File: config.mk
export PLATFORM = asap7
export DESIGN_NAME = traffic_phase_controller
export DESIGN_NICKNAME = d
export VERILOG_FILES = /design/src/rtl/traffic_pkg.sv /design/src/rtl/traffic_phase_controller_switch_debouncer.sv /design/src/rtl/traffic_phase_controller.sv
export SDC_FILE = /design/constraint.sdc
export NUM_CORES = 1
export LEC_CHECK = 0
export BUFFER_PORTS_ARGS = -buffer_cell BUFx2_ASAP7_75t_R
export CORE_MARGIN = 1
export CORE_UTILIZATION = 58
export CORNER = BC
export DETAILED_ROUTE_END_ITERATION = 8
export MAX_ROUTING_LAYER = M5
export PLACE_DENSITY = 0.93
export SYNTH_ARGS = -nofsm -noshare
export SYNTH_HDL_FRONTEND = slang
export SYNTH_SLANG_ARGS = --single-unit
File: constraint.sdc
# times in ps, capacitances in fF
create_clock -name clk -period 270 [get_ports clk]
set_clock_uncertainty 20 [all_clocks]
set_input_delay 13.5 -clock clk [delete_from_list [all_inputs] [get_ports clk]]
set_output_delay 13.5 -clock clk [all_outputs]
set_load 0.5 [all_outputs]
File: src/rtl/traffic_pkg.sv
// Shared encodings for the traffic phase controller: FSM states and per-phase lamp codes.
package traffic_pkg;

    typedef enum logic [1:0] {
        ST_ALLRED = 2'b00,
        ST_GREEN  = 2'b01,
        ST_YELLOW = 2'b10,
        ST_FLASH  = 2'b11
    } state_t;

    localparam logic [1:0] LAMP_RED    = 2'b00;
    localparam logic [1:0] LAMP_GREEN  = 2'b01;
    localparam logic [1:0] LAMP_YELLOW = 2'b10;
    localparam logic [1:0] LAMP_DARK   = 2'b11;

endpackage

File: src/rtl/traffic_phase_controller_switch_debouncer.sv
// Manual-advance switch conditioning: 2-flop synchroniser, stability counter, one-cycle rise pulse.
module switch_debouncer #(
    parameter int unsigned DEBOUNCE_CYCLES = 8
) (
    input  logic clk,
    input  logic rst_n,
    input  logic sw_async,
    output logic rise
);

    localparam int unsigned CW = (DEBOUNCE_CYCLES > 1) ? $clog2(DEBOUNCE_CYCLES) : 1;

    logic          sync1_q, sync2_q;
    logic          level_q, level_d;
    logic [CW-1:0] cnt_q, cnt_d;
    logic          rise_q, rise_d;

    // Level flips on the DEBOUNCE_CYCLES-th consecutive differing sample; any agreeing sample restarts the count.
    always_comb begin
        level_d = level_q;
        cnt_d   = '0;
        if (sync2_q != level_q) begin
            if (cnt_q == CW'(DEBOUNCE_CYCLES - 1)) begin
                level_d = sync2_q;
            end else begin
                cnt_d = cnt_q + CW'(1);
            end
        end
        rise_d = level_d & ~level_q;
    end

    always_ff @(posedge clk or negedge rst_n) begin
        if (!rst_n) begin
            sync1_q <= 1'b0;
            sync2_q <= 1'b0;
            level_q <= 1'b0;
            cnt_q   <= '0;
            rise_q  <= 1'b0;
        end else begin
            sync1_q <= sw_async;
            sync2_q <= sync1_q;
            level_q <= level_d;
            cnt_q   <= cnt_d;
            rise_q  <= rise_d;
        end
    end

    assign rise = rise_q;

endmodule

File: src/rtl/traffic_phase_controller.sv
// Multi-phase traffic sequencer: GREEN -> YELLOW -> ALL-RED per approach, with manual advance, hold and night flash.
module traffic_phase_controller
    import traffic_pkg::*;
#(
    parameter int unsigned NUM_PHASES      = 4,
    parameter int unsigned CNT_W           = 32,
    parameter int unsigned GREEN_CYCLES    = 100,
    parameter int unsigned YELLOW_CYCLES   = 30,
    parameter int unsigned ALLRED_CYCLES   = 10,
    parameter int unsigned MIN_GREEN       = 20,
    parameter int unsigned FLASH_CYCLES    = 50,
    parameter int unsigned DEBOUNCE_CYCLES = 8
) (
    input  logic                          clk,
    input  logic                          reset,
    input  logic                          switch,
    input  logic                          hold,
    input  logic                          flash_mode,
    output logic [2*NUM_PHASES-1:0]       lights,
    output logic [$clog2(NUM_PHASES)-1:0] phase,
    output logic [1:0]                    state,
    output logic [CNT_W-1:0]              counter,
    output logic                          req_pending
);

    localparam int unsigned PH_W      = $clog2(NUM_PHASES);
    localparam int unsigned EARLY_MAX = (MIN_GREEN < GREEN_CYCLES) ? GREEN_CYCLES - 1 - MIN_GREEN : 0;

    localparam logic [CNT_W-1:0] CNT_GREEN  = CNT_W'(GREEN_CYCLES - 1);
    localparam logic [CNT_W-1:0] CNT_YELLOW = CNT_W'(YELLOW_CYCLES - 1);
    localparam logic [CNT_W-1:0] CNT_ALLRED = CNT_W'(ALLRED_CYCLES - 1);
    localparam logic [CNT_W-1:0] CNT_FLASH  = CNT_W'(FLASH_CYCLES - 1);
    localparam logic [CNT_W-1:0] CNT_EARLY  = CNT_W'(EARLY_MAX);
    localparam logic [PH_W-1:0]  PH_LAST    = PH_W'(NUM_PHASES - 1);

    state_t                  state_q, state_d;
    logic [PH_W-1:0]         phase_q, phase_d;
    logic [CNT_W-1:0]        cnt_q, cnt_d;
    logic                    dark_q, dark_d;
    logic                    req_q, req_d;
    logic [2*NUM_PHASES-1:0] lights_q, lights_d;
    logic                    cnt_zero;
    logic                    clr_req;
    logic                    sw_rise;

    switch_debouncer #(
        .DEBOUNCE_CYCLES(DEBOUNCE_CYCLES)
    ) u_debouncer (
        .clk     (clk),
        .rst_n   (reset),
        .sw_async(switch),
        .rise    (sw_rise)
    );

    assign cnt_zero = (cnt_q == '0);

    // Sequencing; hold freezes everything except the request path.
    always_comb begin
        state_d = state_q;
        phase_d = phase_q;
        cnt_d   = cnt_q;
        dark_d  = dark_q;
        clr_req = 1'b0;
        if (!hold) begin
            case (state_q)
                ST_ALLRED: begin
                    if (!cnt_zero) begin
                        cnt_d = cnt_q - CNT_W'(1);
                    end else if (flash_mode) begin
                        state_d = ST_FLASH;
                        cnt_d   = CNT_FLASH;
                        dark_d  = 1'b0;
                    end else begin
                        state_d = ST_GREEN;
                        cnt_d   = CNT_GREEN;
                    end
                end
                ST_GREEN: begin
                    if (cnt_zero || (req_q && (cnt_q <= CNT_EARLY))) begin
                        state_d = ST_YELLOW;
                        cnt_d   = CNT_YELLOW;
                        clr_req = 1'b1;
                    end else begin
                        cnt_d = cnt_q - CNT_W'(1);
                    end
                end
                ST_YELLOW: begin
                    if (cnt_zero) begin
                        state_d = ST_ALLRED;
                        cnt_d   = CNT_ALLRED;
                        phase_d = (phase_q == PH_LAST) ? '0 : phase_q + PH_W'(1);
                    end else begin
                        cnt_d = cnt_q - CNT_W'(1);
                    end
                end
                ST_FLASH: begin
                    if (!flash_mode) begin
                        state_d = ST_ALLRED;
                        cnt_d   = CNT_ALLRED;
                        phase_d = '0;
                        dark_d  = 1'b0;
                    end else if (cnt_zero) begin
                        cnt_d  = CNT_FLASH;
                        dark_d = ~dark_q;
                    end else begin
                        cnt_d = cnt_q - CNT_W'(1);
                    end
                end
                default: begin
                    state_d = ST_ALLRED;
                    cnt_d   = CNT_ALLRED;
                end
            endcase
        end

        // A fresh debounced edge beats a same-cycle clear, except in FLASH where requests are discarded.
        if (state_q == ST_FLASH) begin
            req_d = 1'b0;
        end else if (sw_rise) begin
            req_d = 1'b1;
        end else if (clr_req) begin
            req_d = 1'b0;
        end else begin
            req_d = req_q;
        end

        lights_d = '0;
        for (int p = 0; p < int'(NUM_PHASES); p++) begin
            if (state_d == ST_FLASH) begin
                lights_d[2*p +: 2] = dark_d ? LAMP_DARK : LAMP_YELLOW;
            end else if ((state_d == ST_GREEN) && (PH_W'(p) == phase_d)) begin
                lights_d[2*p +: 2] = LAMP_GREEN;
            end else if ((state_d == ST_YELLOW) && (PH_W'(p) == phase_d)) begin
                lights_d[2*p +: 2] = LAMP_YELLOW;
            end
        end
    end

    always_ff @(posedge clk or negedge reset) begin
        if (!reset) begin
            state_q  <= ST_ALLRED;
            phase_q  <= '0;
            cnt_q    <= CNT_ALLRED;
            dark_q   <= 1'b0;
            req_q    <= 1'b0;
            lights_q <= '0;
        end else begin
            state_q  <= state_d;
            phase_q  <= phase_d;
            cnt_q    <= cnt_d;
            dark_q   <= dark_d;
            req_q    <= req_d;
            lights_q <= lights_d;
        end
    end

    assign lights      = lights_q;
    assign phase       = phase_q;
    assign state       = state_q;
    assign counter     = cnt_q;
    assign req_pending = req_q;

endmodule

## Word level (Yosys, flattened, before mapping)

Cells that the tools add are included.

- Flip-flop bits (word level): 53
- Input bits: 5
- Output and inout port bits: 45
- Word-level logic and storage cells: 92

- Add/subtract/negate cells: 3
- Order comparisons: 1
- Equality and inequality tests: 12
- Multiplexer cells: 48
- Bitwise gates (word level): 3
- Reduce and logical (&&, ||, !) cells: 14

Operators by type and width:

| cell | count |
|---|---|
| $mux 32 | 5 |
| $pmux 32 s4 | 1 |
| $mux 2 | 22 |
| $le 32x7->1 const B | 1 |
| $logic_not 32->1 | 1 |
| $sub 32x1->32 const B | 1 |
| $mux 1 | 14 |
| $eq 2x2->1 const B | 5 |
| $logic_and 1x1->1 | 9 |
| $pmux 2 s4 | 1 |
| $mux 7 | 1 |
| $mux 3 | 2 |
| $eq 2x1->1 const B | 2 |
| $eq 2x2->1 const A | 2 |
| $logic_not 2->1 | 2 |
| $pmux 2 s2 | 1 |
| $add 3x1->3 const B | 1 |
| $eq 3x3->1 const B | 1 |
| $reduce_bool 3->1 | 1 |
| $add 2x1->2 const B | 1 |
| $eq 1x2->1 const A | 1 |
| $not 1->1 | 2 |
| $pmux 1 s2 | 1 |
| $and 1x1->1 | 1 |
| 2 further kinds | 2 |

## Logic depth before layout (Yosys ltp)

Gate-level depths: netlist of the first run.

- Word-level depth: 11
- Gate-level depth with buffers: 9

## Hierarchy

Synthesis of the first run repeated with hierarchy kept, for this count alone.

- Cell total of the unflattened synthesis: 331
- Area, all modules: 47.006 um2

Modules (own cells, without submodules):

| module | instances | cells an instance | area an instance (um2) | seq. area each (um2) |
|---|---|---|---|---|
| traffic_phase_controller | 1 | 307 | 42.326 | 17.438 |
| switch_debouncer | 1 | 24 | 4.680 | 2.654 |

## Worst setup path before layout of the first run

OpenSTA, ideal clock, no wires.

- Path type: reg2reg
- From: reg cnt_q[27] (netlist: counter[27])
- To: reg lights_q[0] (netlist: lights[0])
- Setup time: 14.6 ps
- Data arrival time: 224.3 ps
- Required time: 235.4 ps
- Setup slack: 11.1 ps
- Stages on the path, launching flop included: 9
- Buffers on the path: 1
- Period minus slack after synthesis: 258.9 ps
- Path through: DFFASRHQNx1 AND4x1 AND4x1 BUFx3 AO32x1 AOI21x1 INVx3 OA211x2 AO21x2

- Word-level cells in the longest chain between the ends: 10
- Elaborated cells between the ends (all ways): 24

Ends and longest elaborated chain:

| element | RTL line | text |
|---|---|---|
| start, declared | traffic_phase_controller.sv:38 | `logic [CNT_W-1:0] cnt_q, cnt_d;` |
| start signal, assigned | traffic_phase_controller.sv:150 | `cnt_q <= cnt_d;` |
| $le 32x7->1 | traffic_phase_controller.sv:79 | `if (cnt_zero \|\| (req_q && (cnt_q <= CNT_EARLY))) begin` |
| $logic_and 1x1->1 | traffic_phase_controller.sv:79 |  |
| $logic_or 1x1->1 | traffic_phase_controller.sv:79 |  |
| $mux 2 | traffic_phase_controller.sv:79 |  |
| $pmux 2 s4 * | traffic_phase_controller.sv:65 | `case (state_q)` |
| $mux 2 * | traffic_phase_controller.sv:64 | `if (!hold) begin` |
| named net state_d[0] | traffic_phase_controller.sv:36 | `state_t state_q, state_d;` |
| $eq 2x1->1 | traffic_phase_controller.sv:131 | `end else if ((state_d == ST_GREEN) && (PH_W'(p) == phase_d)) begin` |
| $logic_and 1x1->1 | traffic_phase_controller.sv:131 |  |
| $mux 2 | traffic_phase_controller.sv:131 |  |
| $mux 2 * | traffic_phase_controller.sv:129 | `if (state_d == ST_FLASH) begin` |
| named net lights_d[0] | traffic_phase_controller.sv:41 | `logic [2*NUM_PHASES-1:0] lights_q, lights_d;` |
| end signal, assigned | traffic_phase_controller.sv:153 | `lights_q <= lights_d;` |
| end, declared | traffic_phase_controller.sv:41 |  |

Mark *: on every way through the listed nets, which the timed path passes. The rest lies on a longest branch.
A chain may end at the register's enable or synchronous reset.

## Worst setup path after layout of the first run

- From: reg cnt_q[8] (netlist: counter[8])
- To: reg lights_q[1] (netlist: lights[1])

- Elaborated cells between the ends (all ways): 21

RTL lines:

| element | RTL line | text |
|---|---|---|
| $logic_not 32->1 * | traffic_phase_controller.sv:55 | `assign cnt_zero = (cnt_q == '0);` |
| $mux 2 * | traffic_phase_controller.sv:88 | `if (cnt_zero) begin` |
| $pmux 2 s2 * | traffic_phase_controller.sv:65 |  |
| $mux 2 * | traffic_phase_controller.sv:64 |  |
| named net phase_d[1] | traffic_phase_controller.sv:37 | `logic [PH_W-1:0] phase_q, phase_d;` |
| $logic_not 2->1 * | traffic_phase_controller.sv:131, traffic_phase_controller.sv:133 |  |
| $logic_and 1x1->1 | traffic_phase_controller.sv:133 | `end else if ((state_d == ST_YELLOW) && (PH_W'(p) == phase_d)) begin` |
| $mux 2 | traffic_phase_controller.sv:133 |  |
| $mux 2 * | traffic_phase_controller.sv:131 |  |
| $mux 2 * | traffic_phase_controller.sv:129 |  |
| named net lights_d[1] | traffic_phase_controller.sv:41 |  |

Marks and branches as above.

==> impl_metrics.tcl, run 1 <==
set metrics [dict create \
    grtUsagem2_pct 21.7 \
    power_leakage_nw 35.5 \
    pin_count 50 \
    dieHeight_um 10.8 \
    fin_cells 540 \
    syn_inst 330 \
    critPathKind "flip-flop to flip-flop" \
    finalNetCount 481 \
    place_hpwl_um 701 \
    htree_levels 2 \
    dieWidth_um 10.8 \
    dieArea_um2 118 \
    powerDensity_nw_per_um2 10200 \
    cp_data_required_time_ps 278 \
    placedCellCount 519 \
    vias 3546 \
    coreArea_um2 76.0 \
    grt_first_pass_wirelength_um 1470 \
    whs_ps 1.89 \
    async_reset_ff_share_pct 100 \
    diodes 0 \
    busiest_layer "M2" \
    cts_tree "done" \
    netlist_area_um2 45.4 \
    first_iter_violations 108 \
    maxCapViolations 0 \
    n_fill_cell 389 \
    dp_slack_ps 9.14 \
    setup_slack_ps 6.94 \
    initial_core_util_pct 59.7 \
    clockBufferDepth 2 \
    layout_commonest_cell "BUFx2" \
    arrival_ps 271 \
    dr.pass1.iters 4 \
    worstSetupEndpointType "flip-flop" \
    final_util_pct 74.8 \
    worstMarginPinSlew_ps 74.6 \
    area_growth_pct 25.2 \
    slew_violations 0 \
    grt_max_degree 34 \
    tns_ps 0 \
    cts.sink_count 53 \
    final_cell_mix "BUFx2, INVx1, DFFASRHQNx1, TIEHIx1, BUFx3" \
    io_buffer_count 49 \
    ys_ff_latch 53 \
    place_congestion 0.698 \
    post-route-period-util_pct 97.4 \
    ir_worst_vdd_mv 3.48 \
    clockRootBuffer "BUFx2" \
    yosysWarnings 1 \
    overflow 0 \
    numCtsBuffers 5 \
    hold_class "input pin to asynchronous set/reset pin" \
    grt_pass1_vias 3189 \
    vias_per_cell 6.57 \
    min_period_ps 263 \
    clk_latency_ps 42 \
    clk_pin_slew_ps 33 \
    crit_fanout 8 \
    ant_nets 0 \
    hold_viol 0 \
    rows 32 \
    drt_wl_total_um 896 \
    setup_viol 0 \
    drc 0 \
    globalRouteTotalUtil_pct 12.2 \
    use_m3_pct 19.6 \
    rsz0062_at_grt "no" \
    status "finished clean" \
    drive_above_1_share_pct 42.6 \
    maxSlewHeadroom_pct 76.7 \
    ys_seq_area_share_pct 44.3 \
    wl_per_cell_um 1.66 \
    use_m4_pct 1.81 \
    critPathLaunchType "flip-flop" \
    synth_cell_types 33 \
    max_freq_ghz 3.80 \
    synthFlopType "DFFASRHQNx1" \
    synth_area_per_cell_um2 0.138 \
]
## worst paths after layout
check / cells after the start / start / slack, ps / end
max in group asynchronous: 5 / reset / 186 / counter[0]
max: 8 / counter[8] / 7 / lights[1]
max reg2reg: 8 / counter[8] / 7 / lights[1]
min in group clk: 4 / hold / 2 / counter[0]
min reg2reg: 1 / u_debouncer.sync1_q / 12 / u_debouncer.sync2_q
min: 5 / reset / 2 / req_pending
## synthesized netlist by cell type, types with 3 or more instances
master | number | area (um2)
OA211x2 | 4 | 0.467
OR5x1 | 3 | 0.350
NOR2x1 | 14 | 1.22
BUFx3 | 6 | 0.525
XNOR2x2 | 16 | 2.57
AND5x1 | 8 | 0.933
BUFx2 | 5 | 0.365
OR3x1 | 7 | 0.612
DFFASRHQNx1 | 53 | 20.1
BUFx6f | 3 | 0.437
INVx1 | 54 | 2.36
OA21x2 | 22 | 2.25
AND4x1 | 17 | 1.74
OR2x2 | 4 | 0.350
NAND2x1 | 10 | 0.875
AND3x1 | 19 | 1.66
AO221x1 | 4 | 0.583
AO21x2 | 4 | 0.408
AO21x1 | 12 | 1.05
OAI21x1 | 5 | 0.583
AND2x2 | 35 | 3.06
AOI21x1 | 9 | 1.05
## critical path: stages (launching register included)
cell	delay (ps)
DFFASRHQNx1	47
AND4x2	35
AND4x2	38
BUFx6f	19
AND5x1	30
OA22x2	22
INVx2	8
NOR2x1	10
OA21x2	18
## final cells by class
class	count	area [um2]	area share (%)
Sequential cell	53	20.1	35.3
Tie cell	53	2.32	4.08
Clock buffer	7	0.612	1.08
Inverter	57	2.55	4.49
Multi-Input combinational cell	205	21.4	37.7
Timing Repair Buffer	101	8.00	14.1
Tap cell	64	1.87	3.28
## power by group
group | leakage [nW] | internal (W) | switching, W
sequential | 6.19 | 0.000262 | 0.0000250
clock | 0.413 | 0.0000467 | 0.0000845
combinational | 28.9 | 0.0000883 | 0.0000735
## registers in the layout, summed over array words and instances (netlist names)
register and flops:
u_debouncer.level_q 1, u_debouncer.rise 1, lights 8, u_debouncer.sync2_q 1, dark_q 1, u_debouncer.cnt_q 3
state 2, req_pending 1, phase 2, counter 32, u_debouncer.sync1_q 1
## metrics by stage
step / total power, W / area [um2]
4_1_cts: 0.000582 / 56.7
5_1_grt: 0.000599 / 56.9
6_report: 0.000580 / 56.9
2_1_floorplan: 0.000401 / 47.7
3_3_place_gp: 0.000447 / 55.2
3_5_place_dp: 0.000451 / 55.2
## timing repair
action	4_1_cts	5_1_grt
hold buffers	12	0
endpoints found under the hold margin	28	0
setup endpoints to repair	0	5
resized for setup	0	2
setup buffers	0	2
## cell families after synthesis
| family | Yosys count | share of synthesized area [%] |
|---|---|---|
| other cells | 1 | 0.0963 |
| xor+xnor | 18 | 6.36 |
| buf+inv | 71 | 8.54 |
| simple gates | 121 | 24.9 |
| compound gates | 66 | 15.9 |
| flops | 53 | 44.3 |
## layer usage
| metal | vias up | wire [um] |
|---|---|---|
| M7 | - | 0 |
| M6 | 0 | 0 |
| M5 | 0 | 27 |
| M4 | 37 | 109 |
| M3 | 267 | 457 |
| M2 | 1901 | 301 |
| M1 | 1341 | - |
Note: power is estimated with default switching activity, not from simulation.
==> inputs of run 2 (changes only) <==
--- a/config.mk
+++ b/config.mk
@@ -6,7 +6,7 @@
 export NUM_CORES = 1
 export LEC_CHECK = 0
 export BUFFER_PORTS_ARGS = -buffer_cell BUFx2_ASAP7_75t_R
-export CORE_MARGIN = 1
+export CORE_MARGIN = 1.2
 export CORE_UTILIZATION = 58
 export CORNER = BC
 export DETAILED_ROUTE_END_ITERATION = 8
==> run 2 against run 1 <==
- critical path depth unchanged
- design area decreased by 0.38%
- clock-buffer cell count decreased by 1
- clock power increased by 5%
- sequential power about the same
- wire length increased by 5.5%
- non-clock buffer count decreased by 1
- power increased by 0.64%
- worst hold slack got worse by 0.11 ps
- global-route usage increased by 0.12 points
==> impl_metrics.tcl, run 2 (synthesis results as in run 1) <==
set metrics [dict create \
    status "finished clean" \
    placedCellCount 516 \
    layout_commonest_cell "BUFx2" \
    share_comb_of_total_power_pct 27.1 \
    p_sw_w 0.000185 \
    hold_viol 0 \
    pin_count 50 \
    drt_wl_total_um 945 \
    cpMaxStageDelayCell "DFFASRHQNx1" \
    reg2reg_from "counter[30]" \
    crit_fanout 7 \
    htree_levels 2 \
    wl_per_cell_um 1.76 \
    drc 0 \
    final_cell_mix "BUFx2, INVx1, DFFASRHQNx1, TIEHIx1, BUFx3" \
    ir_worst_vdd_mv 3.64 \
    coreArea_um2 76.0 \
    seq_power_share_pct 49.3 \
    cts_tree "done" \
    switching_share_pct 31.8 \
    dieHeight_um 11.2 \
    clockRootBuffer "BUFx2" \
    initial_core_util_pct 59.7 \
    hold_class "input pin to asynchronous set/reset pin" \
    clk_latency_ps 44 \
    numCtsBuffers 5 \
    critPathLaunchType "flip-flop" \
    place_congestion 0.703 \
    slew_violations 0 \
    grt_first_pass_wirelength_um 1560 \
    power_leakage_nw 35.1 \
    p_clk_share_pct 23.6 \
    path_cells "AND4x1 > AND4x1 > BUFx3 > AND5x1 > OA22x2 > INVx2 > NOR2x1 > OA21x2" \
    critPathKind "flip-flop to flip-flop" \
    overflow 0 \
    vias 3619 \
    post-route-period-util_pct 98.3 \
    maxCapViolations 0 \
    fin_cells 538 \
    rsz0062_at_grt "no" \
    worstMarginPinSlew_ps 113 \
    drive_above_1_share_pct 42.0 \
    rows 32 \
    io_buffer_count 49 \
    powerDensity_nw_per_um2 10300 \
    worstSetupEndpointType "flip-flop" \
    min_period_ps 265 \
    crit_path_start "counter[30]" \
    power.internal_w 0.000398 \
    maxSlewHeadroom_pct 64.6 \
    ant_nets 0 \
    dieWidth_um 11.2 \
    finalNetCount 480 \
    tns_ps 0 \
    dp_slack_ps 13.4 \
    first_iter_violations 120 \
    area_growth_pct 24.8 \
    worst-path-stages 8 \
    reg2reg_depth 8 \
    vias_per_cell 6.73 \
    cts.sink_count 53 \
    grt_max_degree 36 \
    place_hpwl_um 722 \
    dieArea_um2 126 \
    diodes 0 \
    arrival_ps 275 \
    setup_viol 0 \
    crit_family "simple AND/OR/NAND/NOR gates" \
    grt_pass1_vias 3339 \
    cp_data_required_time_ps 279 \
    path_buf_inv 2 \
    endpoint "lights[1]" \
    setup_slack_ps 4.65 \
    r2r_end "lights[1]" \
    globalRouteTotalUtil_pct 12.3 \
    ff2ff_setup_slack_ps 5 \
    max_freq_ghz 3.77 \
    slowest_delay_ps 54 \
    clockBufferDepth 2 \
    largest_reg_flops 32 \
    dr.pass1.iters 4 \
    cpMostUsedCell "AND4x1" \
    clk_pin_slew_ps 35 \
]
==> run 2: cell type report <==
cell class | count | area, um2
clock buffers | 6 | 0.598
fillers | 395 | 19.4
repair buffers | 100 | 7.83
well taps | 64 | 1.87
multi-input cells | 205 | 21.4
flip-flops and latches | 53 | 20.1
tie cells | 53 | 2.32
inverters | 57 | 2.55
==> run 2: stage by stage <==
| step | power [W] | utilization, % | cell area (um2) | hold slack (ps) |
|---|---|---|---|---|
| floorplan | 0.000401 | - | 47.7 | -32.3 |
| global placement | 0.000444 | 72.1 | 54.9 | -5.36 |
| detailed placement | 0.000447 | 72.1 | 54.9 | -5.20 |
| CTS | 0.000582 | 74.3 | 56.5 | 1.05 |
| global route | 0.000600 | 74.5 | 56.6 | 1.50 |
| finish | 0.000584 | 74.5 | 56.6 | 1.77 |
==> run 2: worst min path at each step <==
stage | slack [ps] | to | startpoint | cells past startpoint
floorplan | -32 | counter[0] | reset | 0
global placement | -5 | u_debouncer.sync1_q | switch | 1
detailed placement | -5 | u_debouncer.sync1_q | switch | 1
CTS | 1 | counter[3] | hold | 5
global route | 2 | counter[3] | hold | 5
finish | 2 | counter[3] | reset | 6
==> run 2: worst reg2reg max path, stage by stage, from the launching register on <==
cell	delay, ps
DFFASRHQNx1	54
AND4x1	30
AND4x1	33
BUFx3	23
AND5x1	31
OA22x2	22
INVx2	8
NOR2x1	11
OA21x2	18
==> run 2: layer usage <==
| layer | up-vias | routed length, um | GRT usage (%) |
|---|---|---|---|
| M2 | 1913 | 318 | 21.5 |
| M1 | 1338 | - | - |
| M6 | 0 | 0 | - |
| M7 | - | 0 | - |
| M5 | 0 | 31 | 2.36 |
| M3 | 329 | 476 | 19.8 |
| M4 | 39 | 118 | 2.25 |
==> run 2: repair_timing <==
item,4_1_cts,5_1_grt
hold buffers,14,0
hold endpoints to repair,45,0
setup buffers,0,2
resized for setup,0,0
endpoints found under the setup margin,0,4
==> run 2: power groups by stage <==
stage | clock network [W] | logic [W] | registers (W)
floorplan | 0 | 0.000106 | 0.000295
global placement | 0 | 0.000150 | 0.000294
detailed placement | 0 | 0.000152 | 0.000295
CTS | 0.000137 | 0.000158 | 0.000287
global route | 0.000144 | 0.000166 | 0.000290
finish | 0.000138 | 0.000158 | 0.000288
==> inputs of run 3 (changes only) <==
--- a/config.mk
+++ b/config.mk
@@ -14,4 +14,6 @@
 export PLACE_DENSITY = 0.93
 export SYNTH_ARGS = -nofsm -noshare
 export SYNTH_HDL_FRONTEND = slang
+export SYNTH_HIERARCHICAL = 1
+export SYNTH_MINIMUM_KEEP_SIZE = 0
 export SYNTH_SLANG_ARGS = --single-unit
==> run 3 against run 2 <==
- worst hold slack improved by 3.0 ps
- cell count increased by 0.74%
- utilization grew 1.7 points
- highest routed layer unchanged
- clock-buffer cell count grew 1
- critical path type unchanged
- wire length is 1.7% lower
- maximum frequency increased by 0.70%
- die area rose by 2.8%
- non-clock buffer count up 2
- power rose to 2.6 times the previous value
- sequential share of layout area is 1.2 points lower
- combinational power grew to 5.7 times the previous value
==> impl_metrics.tcl, run 3 <==
set metrics [dict create \
    setup_viol 0 \
    ir_worst_vdd_mv 12.1 \
    ys_top_cells_by_count "INVx1, DFFASRHQNx1, AND2x2, AND3x1, OA21x2" \
    wl_m4_um 100 \
    grt_first_pass_wirelength_um 1580 \
    synth_xor_area_share_pct 6.54 \
    numCtsBuffers 5 \
    cpMostUsedCell "AND4x2" \
    vias 3577 \
    power_leakage_nw 34.1 \
    power_w 0.00151 \
    synth_top_area_share_pct 42.7 \
    min_period_ps 263 \
    status "finished clean" \
    arrival_ps 273 \
    worstSetupEndpointType "flip-flop" \
    hp-start "switch" \
    critPathKind "flip-flop to flip-flop" \
    holdPathStages 6 \
    pin_count 50 \
    crit_fanout 6 \
    path_buf_inv 0 \
    io_buffer_count 49 \
    power.internal_w 0.000912 \
    reg2reg_depth 6 \
    hold_viol 0 \
    post-route-period-util_pct 97.6 \
    synthFlopType "DFFASRHQNx1" \
    cp_data_required_time_ps 279 \
    postPlaceCellArea_um2 56.4 \
    routed.top_layer "M5" \
    ant_nets 0 \
    drt_wl_total_um 929 \
    hold_path_end "u_debouncer/sync1_q" \
    synth_adder_area_share_pct 0 \
    overflow 0 \
    rsz0062_at_grt "no" \
    cpMaxStageDelayCell "DFFASRHQNx1" \
    dieWidth_um 11.4 \
    synth_area_leader_cell "DFFASRHQNx1" \
    area_growth_pct 24.7 \
    reg2reg_from "counter[23]" \
    slowest_delay_ps 53 \
    hold_class "input pin to flip-flop" \
    tns_ps 0 \
    syn_inst 331 \
    htree_levels 2 \
    clockRootBuffer "BUFx2" \
    synth_compound_area_share_pct 16.6 \
    routedLengthm2_um 309 \
    cts.sink_count 53 \
    drive_above_1_share_pct 42.5 \
    ys_seq_area_share_pct 42.7 \
    clockBufferDepth 2 \
    p_sw_w 0.000601 \
    clk_latency_ps 44 \
    ff2ff_setup_slack_ps 7 \
    whs_ps 4.82 \
    rows 32 \
    max_freq_ghz 3.80 \
    p_clk_share_pct 11.6 \
    wl_m3_um 497 \
    globalRouteTotalUtil_pct 11.6 \
    netlist_area_um2 47.0 \
    path_cells "AND4x2 > AND4x2 > AND5x1 > AO211x2 > AND4x1 > AO32x2" \
    vias_per_cell 6.60 \
    dieHeight_um 11.4 \
    wl_per_cell_um 1.71 \
    coreArea_um2 77.0 \
    stdcell_area_um2 58.6 \
    r2r_end "lights[2]" \
    seq_power_share_pct 29.0 \
    yosysMostFrequentCell "INVx1" \
    diodes 0 \
    drc 0 \
    slew_violations 0 \
    grt_pass1_vias 3353 \
    clk_pin_slew_ps 36 \
    synth_cell_types 40 \
    maxCapViolations 0 \
    synth_simple_gate_area_share_pct 25.7 \
    largest_reg_flops 32 \
    first_iter_violations 94 \
    worstMarginPinSlew_ps 118 \
    dr.pass1.iters 4 \
    finalNetCount 482 \
    cts_tree "done" \
    maxSlewHeadroom_pct 63.2 \
    final_cell_mix "BUFx2, INVx1, DFFASRHQNx1, TIEHIx1, BUFx3" \
    ys_ff_latch 53 \
    layout_commonest_cell "BUFx2" \
    synth_area_per_cell_um2 0.142 \
    crit_family "simple AND/OR/NAND/NOR gates" \
    place_congestion 0.669 \
    switching_share_pct 39.7 \
    initial_core_util_pct 61.1 \
    synth_area_leaders "DFFASRHQNx1, XNOR2x2, INVx1" \
    critPathLaunchType "flip-flop" \
    grt_max_degree 34 \
    share_comb_of_total_power_pct 59.4 \
    dieArea_um2 130 \
    place_hpwl_um 712 \
    synth_comb_area_leader "simple AND/OR/NAND/NOR gates" \
    powerDensity_nw_per_um2 25800 \
    async_reset_ff_share_pct 100 \
    yosysWarnings 33 \
]
-- run 3: cell count changes after synthesis, moves of 3 or more --
cell     previous run  this run
OA211x2             4         1
AND3x1             19        23
AND2x2             35        26
AO21x2              4         0
NOR2x1             14        11
AND2x4              0         4
AO221x1             4         0
AND4x2              2         6
-- run 3: power groups by stage --
stage / combinational, W / clock [W] / sequential (W)
floorplan: 0.000629 / 0 / 0.000469
global placement: 0.000866 / 0 / 0.000444
detailed placement: 0.000880 / 0 / 0.000446
CTS: 0.000891 / 0.000176 / 0.000438
global route: 0.000941 / 0.000185 / 0.000445
finish: 0.000899 / 0.000176 / 0.000438
-- run 3: how the worst max path moves through the flow --
stage,from,endpoint,slack (ps),depth (start not counted)
global placement,counter[31],lights[0],16,6
CTS,counter[23],lights[2],5,6
detailed placement,counter[23],lights[2],13,6
floorplan,counter[24],lights[0],5,8
global route,counter[0],counter[13],1,6
finish,counter[23],lights[2],7,6
-- run 3: what timing repair did --
action                                  4_1_cts  5_1_grt
setup buffers                                 0        0
resized for setup                             0        1
hold buffers                                 16        1
endpoints found under the hold margin        49        1
endpoints found under the setup margin        0        2
-- run 3: through the flow --
step / util, % / setup slack, ps / cells
6_report: 76.1 / 6.51 / 542
5_1_grt: 76.1 / 1.49 / 542
4_1_cts: 76.0 / 4.73 / 541
3_5_place_dp: 73.3 / 13.3 / 517
3_3_place_gp: 73.3 / 16.1 / 517
2_1_floorplan: - / 5.20 / 382
-- run 3: final cells by class --
| class | count | area [um2] |
|---|---|---|
| Timing Repair Buffer | 102 | 7.96 |
| Clock inverter | 1 | 0.0875 |
| Fill cell | 383 | 18.4 |
| Tap cell | 64 | 1.87 |
| Tie cell | 53 | 2.32 |
| Multi-Input combinational cell | 206 | 23.0 |
| Clock buffer | 7 | 0.831 |
| Sequential cell | 53 | 20.1 |
| Inverter | 56 | 2.49 |
-- run 3: metal layers --
metal / up-vias / GRT usage [%]
M7: - / -
M6: 0 / -
M5: 0 / 1.88
M4: 31 / 2.12
M3: 273 / 19.1
M2: 1920 / 20.0
M1: 1353 / -
-- run 3: worst min-delay path, delay by kind of cell --
family,cells,cell delay [ps]
buffers and inverters,6,71
-- run 3: cell families (layout without fill, tap and decap cells) --
group | Yosys count | after routing
AND/OR/NAND/NOR | 122 | 122
XOR/XNOR | 19 | 19
buffers and inverters | 70 | 166
flip-flops | 53 | 53
AO/OA/AOI/OAI | 65 | 65
other | 2 | 53
